File: src/rtl/seq_mult_pkg.sv
// seq_mult_pkg: shared states and helpers for the shift-add multiplier
package seq_mult_pkg;
  localparam int MAX_W = 32;
  typedef enum logic [1:0] {IDLE, BUSY, FIX, DONE} state_e;
  function automatic int cnt_width(input int w);
    return $clog2(w) + 1;
  endfunction
  // magnitude of a w-bit value carried in a MAX_W container; -2^(w-1) maps to 2^(w-1)
  function automatic logic [MAX_W-1:0] abs_mag(input logic [MAX_W-1:0] value, input int w, input logic is_signed);
    logic [MAX_W-1:0] mask;
    mask = (w >= MAX_W) ? '1 : (MAX_W'(1) << w) - MAX_W'(1);
    return (is_signed && value[w-1]) ? (~value + MAX_W'(1)) & mask : value & mask;
  endfunction
endpackage

File: src/rtl/seq_mult_step.sv
// seq_mult_step: one shift-add iteration (next accumulator and multiplier)
module seq_mult_step import seq_mult_pkg::*; #(
  parameter int WIDTH = 4
) (
  input  logic [2*WIDTH-1:0]            acc_i,
  input  logic [WIDTH-1:0]              mcand_i,
  input  logic [WIDTH-1:0]              mplier_i,
  input  logic [cnt_width(WIDTH)-1:0]   cnt_i,
  output logic [2*WIDTH-1:0]            acc_o,
  output logic [WIDTH-1:0]              mplier_o
);
  assign acc_o = mplier_i[0] ? acc_i + ({{WIDTH{1'b0}}, mcand_i} << cnt_i) : acc_i;
  assign mplier_o = mplier_i >> 1;
endmodule

File: src/rtl/seq_shift_add_mult.sv
// seq_shift_add_mult: iterative shift-add multiplier, one partial product per clock
module seq_shift_add_mult import seq_mult_pkg::*; #(
  parameter int WIDTH     = 4,
  parameter bit SIGNED_EN = 1
) (
  input  logic               clk,
  input  logic               rst,
  input  logic               in_valid,
  output logic               in_ready,
  input  logic [WIDTH-1:0]   a,
  input  logic [WIDTH-1:0]   b,
  input  logic               signed_mode,
  output logic               out_valid,
  input  logic               out_ready,
  output logic [2*WIDTH-1:0] product
);
  localparam int CW = cnt_width(WIDTH);
  state_e state_q, state_d;
  logic [WIDTH-1:0] mcand_q, mcand_d, mplier_q, mplier_d, mplier_nx;
  logic [2*WIDTH-1:0] acc_q, acc_d, acc_nx, product_q, product_d;
  logic [CW-1:0] cnt_q, cnt_d;
  logic neg_q, neg_d, sm;
  seq_mult_step #(.WIDTH(WIDTH)) u_step (
    .acc_i(acc_q), .mcand_i(mcand_q), .mplier_i(mplier_q), .cnt_i(cnt_q),
    .acc_o(acc_nx), .mplier_o(mplier_nx)
  );
  assign sm = signed_mode & SIGNED_EN;
  assign in_ready = state_q == IDLE;
  assign out_valid = state_q == DONE;
  assign product = product_q;
  always_comb begin
    state_d = state_q;
    mcand_d = mcand_q;
    mplier_d = mplier_q;
    acc_d = acc_q;
    cnt_d = cnt_q;
    neg_d = neg_q;
    product_d = product_q;
    case (state_q)
      IDLE: if (in_valid) begin
        state_d = BUSY;
        mcand_d = WIDTH'(abs_mag(MAX_W'(a), WIDTH, sm));
        mplier_d = WIDTH'(abs_mag(MAX_W'(b), WIDTH, sm));
        neg_d = sm & (a[WIDTH-1] ^ b[WIDTH-1]);
        acc_d = '0;
        cnt_d = '0;
      end
      BUSY: begin
        acc_d = acc_nx;
        mplier_d = mplier_nx;
        cnt_d = cnt_q + CW'(1);
        state_d = (cnt_q == CW'(WIDTH-1)) ? FIX : BUSY;
      end
      FIX: begin
        product_d = neg_q ? -acc_q : acc_q;
        state_d = DONE;
      end
      DONE: state_d = out_ready ? IDLE : DONE;
      default: state_d = IDLE;
    endcase
  end
  always_ff @(posedge clk) begin
    if (rst) begin
      state_q <= IDLE;
      mcand_q <= '0;
      mplier_q <= '0;
      acc_q <= '0;
      cnt_q <= '0;
      neg_q <= 1'b0;
      product_q <= '0;
    end else begin
      state_q <= state_d;
      mcand_q <= mcand_d;
      mplier_q <= mplier_d;
      acc_q <= acc_d;
      cnt_q <= cnt_d;
      neg_q <= neg_d;
      product_q <= product_d;
    end
  end
endmodule

File: config.mk
export PLATFORM = ihp-sg13g2
export DESIGN_NAME = seq_shift_add_mult
export DESIGN_NICKNAME = d
export VERILOG_FILES = /design/src/rtl/seq_mult_pkg.sv /design/src/rtl/seq_mult_step.sv /design/src/rtl/seq_shift_add_mult.sv
export SDC_FILE = /design/constraint.sdc
export NUM_CORES = 1
export LEC_CHECK = 0
export BUFFER_PORTS_ARGS = -buffer_cell sg13g2_buf_2
export CAP_MARGIN = 20
export CORE_MARGIN = 20
export CORE_UTILIZATION = 60
export DETAILED_ROUTE_END_ITERATION = 7
export GPL_TIMING_DRIVEN = 0
export PLACE_DENSITY = 0.82
export SLEW_MARGIN = 40
export SYNTH_ARGS = -nofsm -noshare
export SYNTH_HDL_FRONTEND = slang
export SYNTH_SLANG_ARGS = --single-unit
File: constraint.sdc
create_clock -name clk -period 1.9 [get_ports clk]
set_input_delay 0.57 -clock clk [delete_from_list [all_inputs] [get_ports clk]]
set_output_delay 0.57 -clock clk [all_outputs]
set_load 0.01 [all_outputs]
# Word level (Yosys, flattened, before mapping)

Cells that the tools add are included.

Input bits: 13
Bits in registers: 30
Word-level logic and storage cells: 44

Add/subtract/negate cells: 5
Reduce and logical (&&, ||, !) cells: 7
Shift-type cells: 1
Equality and inequality tests: 6
Mux-type cells: 14
Bitwise gates (word level): 4

Operator list:

| kind                                           | number |
|---|---|
| 2-to-1 mux 8 bit                               | 3 |
| one-hot mux 8 bit (2 select lines)             | 1 |
| 2-to-1 mux 4 bit                               | 3 |
| adder 4 x 1 -> 4 bit (second input constant)   | 2 |
| adder 8 bit                                    | 1 |
| negation 8 bit                                 | 1 |
| inverter 4 bit                                 | 2 |
| one-hot mux 2 bit (4 select lines)             | 1 |
| one-hot mux 4 bit (2 select lines)             | 1 |
| left shift 4 x 3 -> 8 bit                      | 1 |
| 2-to-1 mux 2 bit                               | 3 |
| one-hot mux 3 bit (2 select lines)             | 1 |
| == test 2 bit (second input constant)          | 2 |
| != test 2 bit (second input constant)          | 2 |
| AND reduction 2 bit                            | 2 |
| adder 3 x 1 -> 3 bit (second input constant)   | 1 |
| == test 3 x 2 -> 1 bit (second input constant) | 1 |
| 2-to-1 mux 3 bit                               | 1 |
| AND reduction 3 bit                            | 1 |
| == test 2 x 1 -> 1 bit (second input constant) | 1 |
| logical AND 1 bit                              | 2 |
| zero test 2 bit                                | 1 |
| nonzero test 2 bit                             | 1 |
| AND 1 bit                                      | 1 |
| bitwise XOR 1 bit                              | 1 |

# Longest topological paths before layout

Gate-level depths: netlist of run 1.

Word-level depth: 5
Depth in mapped cells: 11

# Modules after synthesis

From an unflattened synthesis of run 1, not the netlist that was laid out.

Cell total of the unflattened synthesis: 267
Area, all modules: 3866.0 µm²

Modules (own cells, without submodules):

| module             | cells an instance | sequential area each (µm²) | instances | area an instance (µm²) |
|---|---|---|---|---|
| seq_shift_add_mult | 165               | 1469.7                     | 1         | 2777.5 |
| seq_mult_step      | 102               | 0.0                        | 1         | 1088.5 |

# Worst setup path before layout of run 1

Ideal clock, no wire load.

Path type: reg2reg
Start point: register cnt_q[0]
End point: register acc_q[7]
Required time: 1.776 ns
Cell stages (with the launch flop): 12
Buffers on the path: 1
Path slack: 0.247 ns
Arrival: 1.529 ns
Cells stage by stage: dfrbpq_1 buf_8 mux2_1 a22oi_1 nand2b_1 and2_1 o21ai_1 a221oi_1 o21ai_1 or4_1 and3_1 a21oi_2

Word-level cells in the longest chain between the ends: 4

Ends and longest elaborated chain:

| item                               | RTL line                 | text |
|---|---|---|
| start: declaration                 | seq_shift_add_mult.sv:21 | `logic [CW-1:0] cnt_q, cnt_d;` |
| start signal: assignment           | seq_shift_add_mult.sv:76 | `cnt_q <= cnt_d;` |
| left shift 4 x 3 -> 8 bit          | seq_mult_step.sv:12      | `assign acc_o = mplier_i[0] ? acc_i + ({{WIDTH{1'b0}}, mcand_i} << cnt_i) : acc_i;` |
| adder 8 bit                        | seq_mult_step.sv:12      |  |
| 2-to-1 mux 8 bit                   | seq_mult_step.sv:12      |  |
| one-hot mux 8 bit (2 select lines) | seq_shift_add_mult.sv:39 | `case (state_q)` |
| end signal: assignment             | seq_shift_add_mult.sv:67 | `acc_q <= '0;` |
| end signal: assignment             | seq_shift_add_mult.sv:75 | `acc_q <= acc_d;` |
| end: declaration                   | seq_shift_add_mult.sv:20 | `logic [2*WIDTH-1:0] acc_q, acc_d, acc_nx, product_q, product_d;` |

Every way passes these cells. The select of a mux whose other input is x is not followed.
A chain may end at the register's enable or synchronous reset.

# Worst setup path in the final report of run 1

Start point: register cnt_q[0]
End point: register acc_q[1]

Same word-level chain as after synthesis.

==> results of run 1 <==
## path summary, 6_finish.rpt
| kind | start | to | slack (ps) | depth (start not counted) |
|---|---|---|---|---|
| hold / removal | product[4]$_SDFFE_PP0P_ | product[4]$_SDFFE_PP0P_ | 300 | 2 |
| hold reg to reg | product[4]$_SDFFE_PP0P_ | product[4]$_SDFFE_PP0P_ | 300 | 2 |
| setup / recovery | cnt_q[0]$_SDFFE_PP0P_ | acc_q[1]$_SDFFE_PP0P_ | 10 | 22 |
| setup reg to reg | cnt_q[0]$_SDFFE_PP0P_ | acc_q[1]$_SDFFE_PP0P_ | 10 | 22 |
## worst max-delay path, cell delays in order, from the launching register on
cell and delay [ps]:
dfrbpq_2 200, buf_1 80, and2_1 80, buf_1 70
buf_1 60, buf_1 60, buf_1 60, buf_1 60
buf_1 70, buf_1 60, buf_1 70, buf_1 70
buf_1 70, buf_1 60, buf_1 60, buf_1 60
buf_1 70, buf_1 80, a221oi_1 100, nor2_1 80
o21ai_1 90, a22oi_1 80, nor2_1 60
## layout by cell type (no fill, tap or decap), drive strengths merged, types with 3 or more instances in the layout
master,Yosys,layout
a21o,4,4
a21oi,23,23
a221oi,4,4
a22oi,13,13
and2,12,12
and3,3,3
buf,10,75
dfrbpq,30,30
inv,7,9
mux2,5,5
nand2,24,24
nand2b,8,8
nand3,7,7
nor2,47,47
nor2b,18,18
nor3,7,7
o21ai,21,21
or2,5,5
or3,3,3
tiehi,1,30
xnor2,14,14
xor2,4,4
## sequential cells by signal (all words and copies together), names as in the netlist
register and count:
mplier_q 4, state_q 2, cnt_q 3, product 8
mcand_q 4, neg_q 1, acc_q 8
## layout make-up
cell class                 count  share of cell area
sequential                    30               0.312
tie                           30              0.0460
clock buffer                   9              0.0276
multi-input combinational    227               0.473
buffer                        10              0.0260
inverter                       7             0.00804
timing repair buffer          56               0.105
clock inverter                 2             0.00230
## cells by family (layout without fill, tap and decap cells)
kind of cell | Yosys count | in the layout | share of synthesized area
compound gates | 65 | 65 | 0.169
mux | 6 | 6 | 0.0343
simple gates | 138 | 138 | 0.305
xor+xnor | 18 | 18 | 0.0676
buf+inv | 17 | 84 | 0.0418
flops | 30 | 30 | 0.380
other cells | 1 | 30 | 0.00188
## metal layers
layer	wire length [um]	share of wire
Metal4	557	0.073
Metal5	0	0
Metal2	4080	0.53
Metal3	3030	0.39
## timing repair
action	in CTS	in global routing
setup endpoints to repair	1	3
resized for setup	3	14
setup buffers	4	20
endpoints found under the hold margin	0	0
pin swaps	4	13
## report_power, final
group          switching (mW)  internal [mW]
clock                   0.146          0.176
sequential             0.0127          0.875
combinational          0.0792         0.0640
==> metrics.yaml, run 1 <==
worst_setup_path_start_kind: "flip-flop"
grt_pass1_wl_um: 11700
skew_ps: 3.61
drv_fanout: 0
cts-buffers-inserted: 9
grt_busiest_layer: "Metal2"
fin_hold_ws_ps: 300
postSynthCellCount: 275
drc: 0
syn_area_sq_um: 3860
hold_class: "reg2reg"
place_inst: 336
use_metal4: 0.00134
rsz0062_at_grt: "true"
cts_max_path_buffers: 2
yosys.cell_types.count: 33
fin_total_pwr_mw: 1.35
grt_pass1_vias: 1964
worstSkewPairLatency_ps: 210
ys_seq_elements: 30
antennaDiodeCount: 0
die_w_um: 120
hpwl_um: 5500
design_area_sq_um: 4740
routedWlPerCell_um: 20.7
drt_pass1_iterations: 4
crit_type: "reg2reg"
design.core.area_sq_um: 6020
portBuffers: 21
nets: 384
clock-sinks: 30
fin_crit_ps: 1890
drt_iter0_drc: 170
grt_util_metal2: 0.201
drv_slew: 0
grt_overflow: 0
cts.clk_slew.worst_paths_ps: 40
fmax_ghz: 0.529
antenna_found_initial: 0
worstPathRequired_ps: 1990
netlist_top_cells_count: "nor2_1 (47), dfrbpq_1 (30), nand2_1 (24), a21oi_1 (22), o21ai_1 (21)"
h-tree-depth: 3
setup_viol: 0
grtUsagemetal3: 0.105
layout.cells.non_filler: 371
seqCellArea_sq_um: 1480
worstMarginPinSlew_ps: 361
yosysWarnings: 1
cp_max_fo: 3
p_leak_nw: 107
p_per_area_nw_per_um2: 286
yosysMostFrequentCell: "nor2_1"
placed_area_sq_um: 4350
die_h_um: 120
synth_ff_type: "dfrbpq_1"
grt_max_degree: 9
viasPerCell: 5.85
fin_crit_sh: 0.995
gr-usage-all-layers: 0.0735
via_count: 2170
yosysTopAreaCell: "dfrbpq_1"
drive_above_1_share: 0.154
cts_tree: "done"
arrival_ps: 1980
ant_nets: 0
die_area_sq_um: 14500
rows: 20
fill_cells: 262
hold_violations: 0
ir_worst_vdd_mv: 3.59
area_growth_pct: 22.6
final_core_util: 0.786
dp_worst_setup_slack_ps: -106
cts_root_buffer: "buf_4"
synth_area_leaders: "dfrbpq_1 (38%), nor2_1 (8.8%), xnor2_1 (5.3%)"
routed_wl_um: 7670
synth_top_area_frac: 0.380
multi_input_area_sq_um: 2240
cts_hold_buffers: 0
slew_headroom: 0.856
synth.yosys.seq_area_share: 0.380
cp-end-kind: "flip-flop"
drv_cap: 0
io_pins: 23
finalSetupTns_ps: 0
fin_ws_ps: 9.72
gp_congestion: 0.521
initial_core_util: 0.642
syn_area_per_cell_sq_um: 14.1
outcome: "complete, no violations"
tap-cell-count: 0
Power figures use the tool's default switching activity.
==> run 2, diff against run 1 <==
--- a/config.mk
+++ b/config.mk
@@ -5,10 +5,12 @@
 export SDC_FILE = /design/constraint.sdc
 export NUM_CORES = 1
 export LEC_CHECK = 0
+export ABC_AREA = 1
 export BUFFER_PORTS_ARGS = -buffer_cell sg13g2_buf_2
 export CAP_MARGIN = 20
+export CORE_ASPECT_RATIO = 0.7
 export CORE_MARGIN = 20
-export CORE_UTILIZATION = 60
+export CORE_UTILIZATION = 59
 export DETAILED_ROUTE_END_ITERATION = 7
 export GPL_TIMING_DRIVEN = 0
 export PLACE_DENSITY = 0.82
==> metrics.yaml, run 2 <==
antenna_found_initial: 0
worstPathRequired_ps: 1990
drt-metal2-wl_um: 3020
fin_crit_ps: 1710
hold_violations: 0
drv_fanout: 0
yosys.cell_types.count: 25
p_leak_nw: 106
die_area_sq_um: 13700
drc: 0
ir_worst_vdd_mv: 3.69
clock-sinks: 30
cts.clk_slew.worst_paths_ps: 40
grt_pass1_vias: 1839
gp_congestion: 0.510
grt_overflow: 0
final_cell_mix: "a21oi_1 (42), nand2_1 (35), o21ai_1 (32)"
setup_viol: 0
tap-cell-count: 0
startpoint: "cnt_q[0]$_SDFFE_PP0P_"
mostFrequentLayoutCell: "a21oi_1"
rr_worst_depth: 18
synth.yosys.seq_area_share: 0.423
final_core_util: 0.740
viasPerCell: 5.43
antennaDiodeCount: 0
yosysMostFrequentCell: "a21oi_1"
rsz0062_at_grt: "false"
h-tree-depth: 3
worstSkewPairLatency_ps: 230
portBuffers: 22
gr-usage-all-layers: 0.0700
cp-end-kind: "flip-flop"
power.switching_uw: 249
worstMarginPinSlew_ps: 348
hold_class: "reg2reg"
area_growth_pct: 17.4
yosysWarnings: 1
cts-buffers-inserted: 9
drv_slew: 0
via_count: 1736
synth_ff_type: "dfrbpq_1"
arrival_ps: 1800
clkPwrFrac: 0.241
p_int_mw: 1.11
r2r_slack_ps: 190
netlist_top_cells_count: "a21oi_1 (42), nand2_1 (35), o21ai_1 (32), dfrbpq_1 (30), inv_1 (29)"
drive_above_1_share: 0.169
cts_max_path_buffers: 2
yosysTopAreaCell: "dfrbpq_1"
die_h_um: 104
postSynthCellCount: 251
design.core.area_sq_um: 5520
sw_frac_of_total: 0.184
finalSetupTns_ps: 0
slew_headroom: 0.861
fmax_ghz: 0.586
skew_ps: 4.56
comb_power_share: 0.102
worst_setup_path_start_kind: "flip-flop"
cp_max_fo: 8
drt_iter0_drc: 106
cts_tree: "done"
wl_metal3_um: 3170
cts_hold_buffers: 0
crit_type: "reg2reg"
io_pins: 23
initial_core_util: 0.630
syn_area_per_cell_sq_um: 13.9
hpwl_um: 5100
fin_crit_sh: 0.898
routedWlPerCell_um: 19.6
ys_seq_elements: 30
synth_top_area_frac: 0.423
routed_wl_um: 6280
drv_cap: 0
worstHoldStart: "mplier_q[3]$_SDFFE_PP0P_"
timing.rr.start: "cnt_q[0]$_SDFFE_PP0P_"
wl_metal4_um: 80
synth_area_leaders: "dfrbpq_1 (42%), a21oi_1 (11%), o21ai_1 (8.4%)"
die_w_um: 132
grt_max_degree: 9
nets: 333
ant_nets: 0
outcome: "complete, no violations"
endpoint: "acc_q[7]$_SDFFE_PP0P_"
syn_area_sq_um: 3480
pwr-share-seq: 0.657
grt_pass1_wl_um: 10600
drt_pass1_iterations: 4
rows: 16
r2r-end: "acc_q[7]$_SDFFE_PP0P_"
p_per_area_nw_per_um2: 332
cts_root_buffer: "buf_4"
==> run 2: changes by cell type in the layout (fill, tap and decap cells not counted), moves of 12 or more <==
cell / before / now
nand2_2: 0 / 13
a21oi_1: 22 / 42
buf_1: 35 / 11
a22oi_1: 13 / 1
nor2b_1: 14 / 1
nor2_1: 47 / 13
inv_1: 9 / 31
==> run 2: what timing repair did <==
item | in CTS | in global routing
gates resized for setup | 0 | 1
endpoints found under the setup margin | 0 | 2
setup buffers | 0 | 0
==> run 2: cell type report <==
type	count	area, sq um
Inverter	30	176
Timing Repair Buffer	29	252
Tie cell	30	218
Clock inverter	2	10.9
Buffer	6	81.6
Fill cell	285	1440
Sequential cell	30	1470
Multi-Input combinational cell	184	1740
Clock buffer	9	131
==> run 2: power by group through the flow <==
| stage | Combinational (mW) | Clock [mW] | Sequential (mW) |
|---|---|---|---|
| 2_1_floorplan | 0.0965 | 0 | 0.896 |
| 3_3_place_gp | 0.127 | 0 | 0.899 |
| 3_5_place_dp | 0.135 | 0 | 0.899 |
| 4_1_cts | 0.135 | 0.334 | 0.890 |
| 5_1_grt | 0.157 | 0.360 | 0.891 |
| 6_report | 0.138 | 0.327 | 0.890 |
==> run 2: per-stage QoR <==
stage / hold WS, ps / power (mW) / cell area (sq um) / std cells / worst slack (ps)
floorplan: 283 / 0.992 / 3690 / 280 / 556
global placement: 295 / 1.03 / 3890 / 302 / 437
detailed placement: 300 / 1.03 / 3940 / 309 / 131
CTS: 311 / 1.36 / 4080 / 320 / 114
global route: 331 / 1.41 / 4080 / 320 / 4.53
finish: 307 / 1.36 / 4080 / 320 / 194
==> run 2: cells by family (layout without fill, tap and decap cells) <==
family	Yosys count	in the layout	synth area share
AO/OA/AOI/OAI	83	83	0.227
XOR/XNOR	15	15	0.0626
buffers and inverters	36	76	0.0741
flip-flops	30	30	0.423
other	1	30	0.00209
AND/OR/NAND/NOR	86	86	0.211
==> run 2: how the worst min path moves through the flow <==
| stage | to | slack, ps | cells past startpoint |
|---|---|---|---|
| after CTS | mplier_q[3]$_SDFFE_PP0P_ | 310 | 2 |
| after global placement | mplier_q[2]$_SDFFE_PP0P_ | 300 | 2 |
| after detailed placement | mplier_q[3]$_SDFFE_PP0P_ | 300 | 2 |
| after floorplan | mplier_q[2]$_SDFFE_PP0P_ | 280 | 2 |
| after global routing | acc_q[2]$_SDFFE_PP0P_ | 330 | 2 |
| final | mplier_q[3]$_SDFFE_PP0P_ | 310 | 2 |
==> run 2: critical path, stage by stage (launching register included) <==
cell	delay, ps
dfrbpq_1	210
buf_16	90
buf_2	140
nand2_1	90
nand3_1	60
nand2_2	60
nor2b_2	90
nor2b_2	50
o21ai_1	150
nand2_1	100
nand2_2	60
nand2_2	50
nand2_2	50
nand2_2	50
nand2_2	50
nand2_2	50
nand3_1	50
nand3_1	90
a21oi_1	70
==> run 2: routing by layer <==
metal / vias to the layer above / track usage / share of wire
Metal1: 965 / - / -
Metal2: 744 / 0.157 / 0.48
Metal3: 22 / 0.127 / 0.50
Metal4: 5 / 0 / 0.013
Metal5: - / 0 / 0.0014
==> run 3, diff against run 2 <==
--- a/config.mk
+++ b/config.mk
@@ -8,12 +8,14 @@
 export ABC_AREA = 1
 export BUFFER_PORTS_ARGS = -buffer_cell sg13g2_buf_2
 export CAP_MARGIN = 20
+export CELL_PAD_IN_SITES_DETAIL_PLACEMENT = 0
+export CELL_PAD_IN_SITES_GLOBAL_PLACEMENT = 1
 export CORE_ASPECT_RATIO = 0.7
 export CORE_MARGIN = 20
-export CORE_UTILIZATION = 59
+export CORE_UTILIZATION = 46
 export DETAILED_ROUTE_END_ITERATION = 7
 export GPL_TIMING_DRIVEN = 0
-export PLACE_DENSITY = 0.82
+export PLACE_DENSITY_LB_ADDON = 0.1
 export SLEW_MARGIN = 40
 export SYNTH_ARGS = -nofsm -noshare
 export SYNTH_HDL_FRONTEND = slang
==> metrics.yaml, run 3 (synthesis gave the netlist of run 2 again) <==
cts_resized: 0
portBuffers: 22
arrival_ps: 1800
hpwl_um: 5220
die_w_um: 144
ir_worst_vdd_mv: 2.14
drt-metal2-wl_um: 2940
worstPathRequired_ps: 1990
antenna_found_initial: 0
fin_crit_ps: 1710
finalSetupTns_ps: 0
rows: 18
final_core_util: 0.578
wl_metal4_um: 54
routed_wl_um: 6370
grt_pass1_wl_um: 10500
wl_metal3_um: 3370
grt_pass1_vias: 1823
grt_max_degree: 9
antennaDiodeCount: 0
cts.clk_slew.worst_paths_ps: 40
drv_slew: 0
rsz0062_at_grt: "false"
worstSkewPairLatency_ps: 220
gp_congestion: 0.504
fmax_ghz: 0.586
outcome: "complete, no violations"
drive_above_1_share: 0.169
nets: 333
via_count: 1736
design.core.area_sq_um: 7050
h-tree-depth: 3
cp_max_fo: 8
fin_crit_sh: 0.899
die_area_sq_um: 16200
cts_max_path_buffers: 2
cp-end-kind: "flip-flop"
slew_headroom: 0.846
fill_cells: 417
worstMarginPinSlew_ps: 387
setup_viol: 0
cts_setup_buffers: 0
drt_iter0_drc: 74
worst_setup_path_start_kind: "flip-flop"
viasPerCell: 5.43
fin_ws_ps: 192
design_area_sq_um: 4080
routedWlPerCell_um: 19.9
skew_ps: 7.39
initial_core_util: 0.493
drc: 0
drv_cap: 0
area_growth_pct: 17.4
p_per_area_nw_per_um2: 332
cts_hold_buffers: 0
io_pins: 23
tap-cell-count: 0
die_h_um: 113
mostFrequentLayoutCell: "a21oi_1"
gr-usage-all-layers: 0.0597
ant_nets: 0
dp_worst_setup_slack_ps: 132
drt_pass1_iterations: 4
drv_fanout: 0
placed_area_sq_um: 3940
hold_violations: 0
hold_class: "reg2reg"
clock-sinks: 30
cts_root_buffer: "buf_4"
cts-buffers-inserted: 9
final_cell_mix: "a21oi_1 (42), nand2_1 (35), o21ai_1 (32)"
cts_tree: "done"
p_leak_nw: 200
crit_type: "reg2reg"
grt_overflow: 0
## run 3: through the flow
step / std cells / total power, mW / hold slack, ps
6_report: 320 / 1.35 / 310
5_1_grt: 320 / 1.41 / 327
4_1_cts: 320 / 1.36 / 310
3_5_place_dp: 309 / 1.04 / 300
3_3_place_gp: 302 / 1.03 / 296
2_1_floorplan: 280 / 0.992 / 283
## run 3: worst paths after layout
path | start | end | slack [ps] | cells past startpoint
max | cnt_q[0]$_SDFFE_PP0P_ | acc_q[7]$_SDFFE_PP0P_ | 190 | 18
min | mplier_q[3]$_SDFFE_PP0P_ | mplier_q[3]$_SDFFE_PP0P_ | 310 | 2
min reg2reg | mplier_q[3]$_SDFFE_PP0P_ | mplier_q[3]$_SDFFE_PP0P_ | 310 | 2
max reg2reg | cnt_q[0]$_SDFFE_PP0P_ | acc_q[7]$_SDFFE_PP0P_ | 190 | 18
## run 3: cell type report
| class | count | area [sq um] | area share |
|---|---|---|---|
| Inverter | 30 | 176 | 0.0431 |
| Tie cell | 30 | 218 | 0.0534 |
| Multi-Input combinational cell | 184 | 1740 | 0.427 |
| Timing Repair Buffer | 29 | 252 | 0.0618 |
| Clock buffer | 9 | 131 | 0.0320 |
| Clock inverter | 2 | 10.9 | 0.00267 |
| Sequential cell | 30 | 1470 | 0.360 |
| Buffer | 6 | 81.6 | 0.0200 |
## run 3: worst max-delay path, stage by stage (launching register included)
cell and delay (ps):
dfrbpq_1 220, buf_16 90, buf_2 150, nand2_1 90, nand3_1 70, nand2_2 60
nor2b_2 90, nor2b_2 50, o21ai_1 160, nand2_1 90, nand2_2 60, nand2_2 50
nand2_2 50, nand2_2 50, nand2_2 50, nand2_2 50, nand3_1 50, nand3_1 80
a21oi_1 70
## run 3: metal layers
layer / up-vias / part of all wire / track usage
Metal1: 963 / - / -
Metal2: 762 / 0.46 / 0.127
Metal3: 11 / 0.53 / 0.113
Metal4: 0 / 0.0085 / 0
Metal5: - / 0 / 0
## run 3: report_power, final
part           internal (mW)  total [mW]  switching, mW
Sequential             0.878       0.890         0.0116
Combinational         0.0518       0.137         0.0857
Clock                  0.176       0.327          0.151
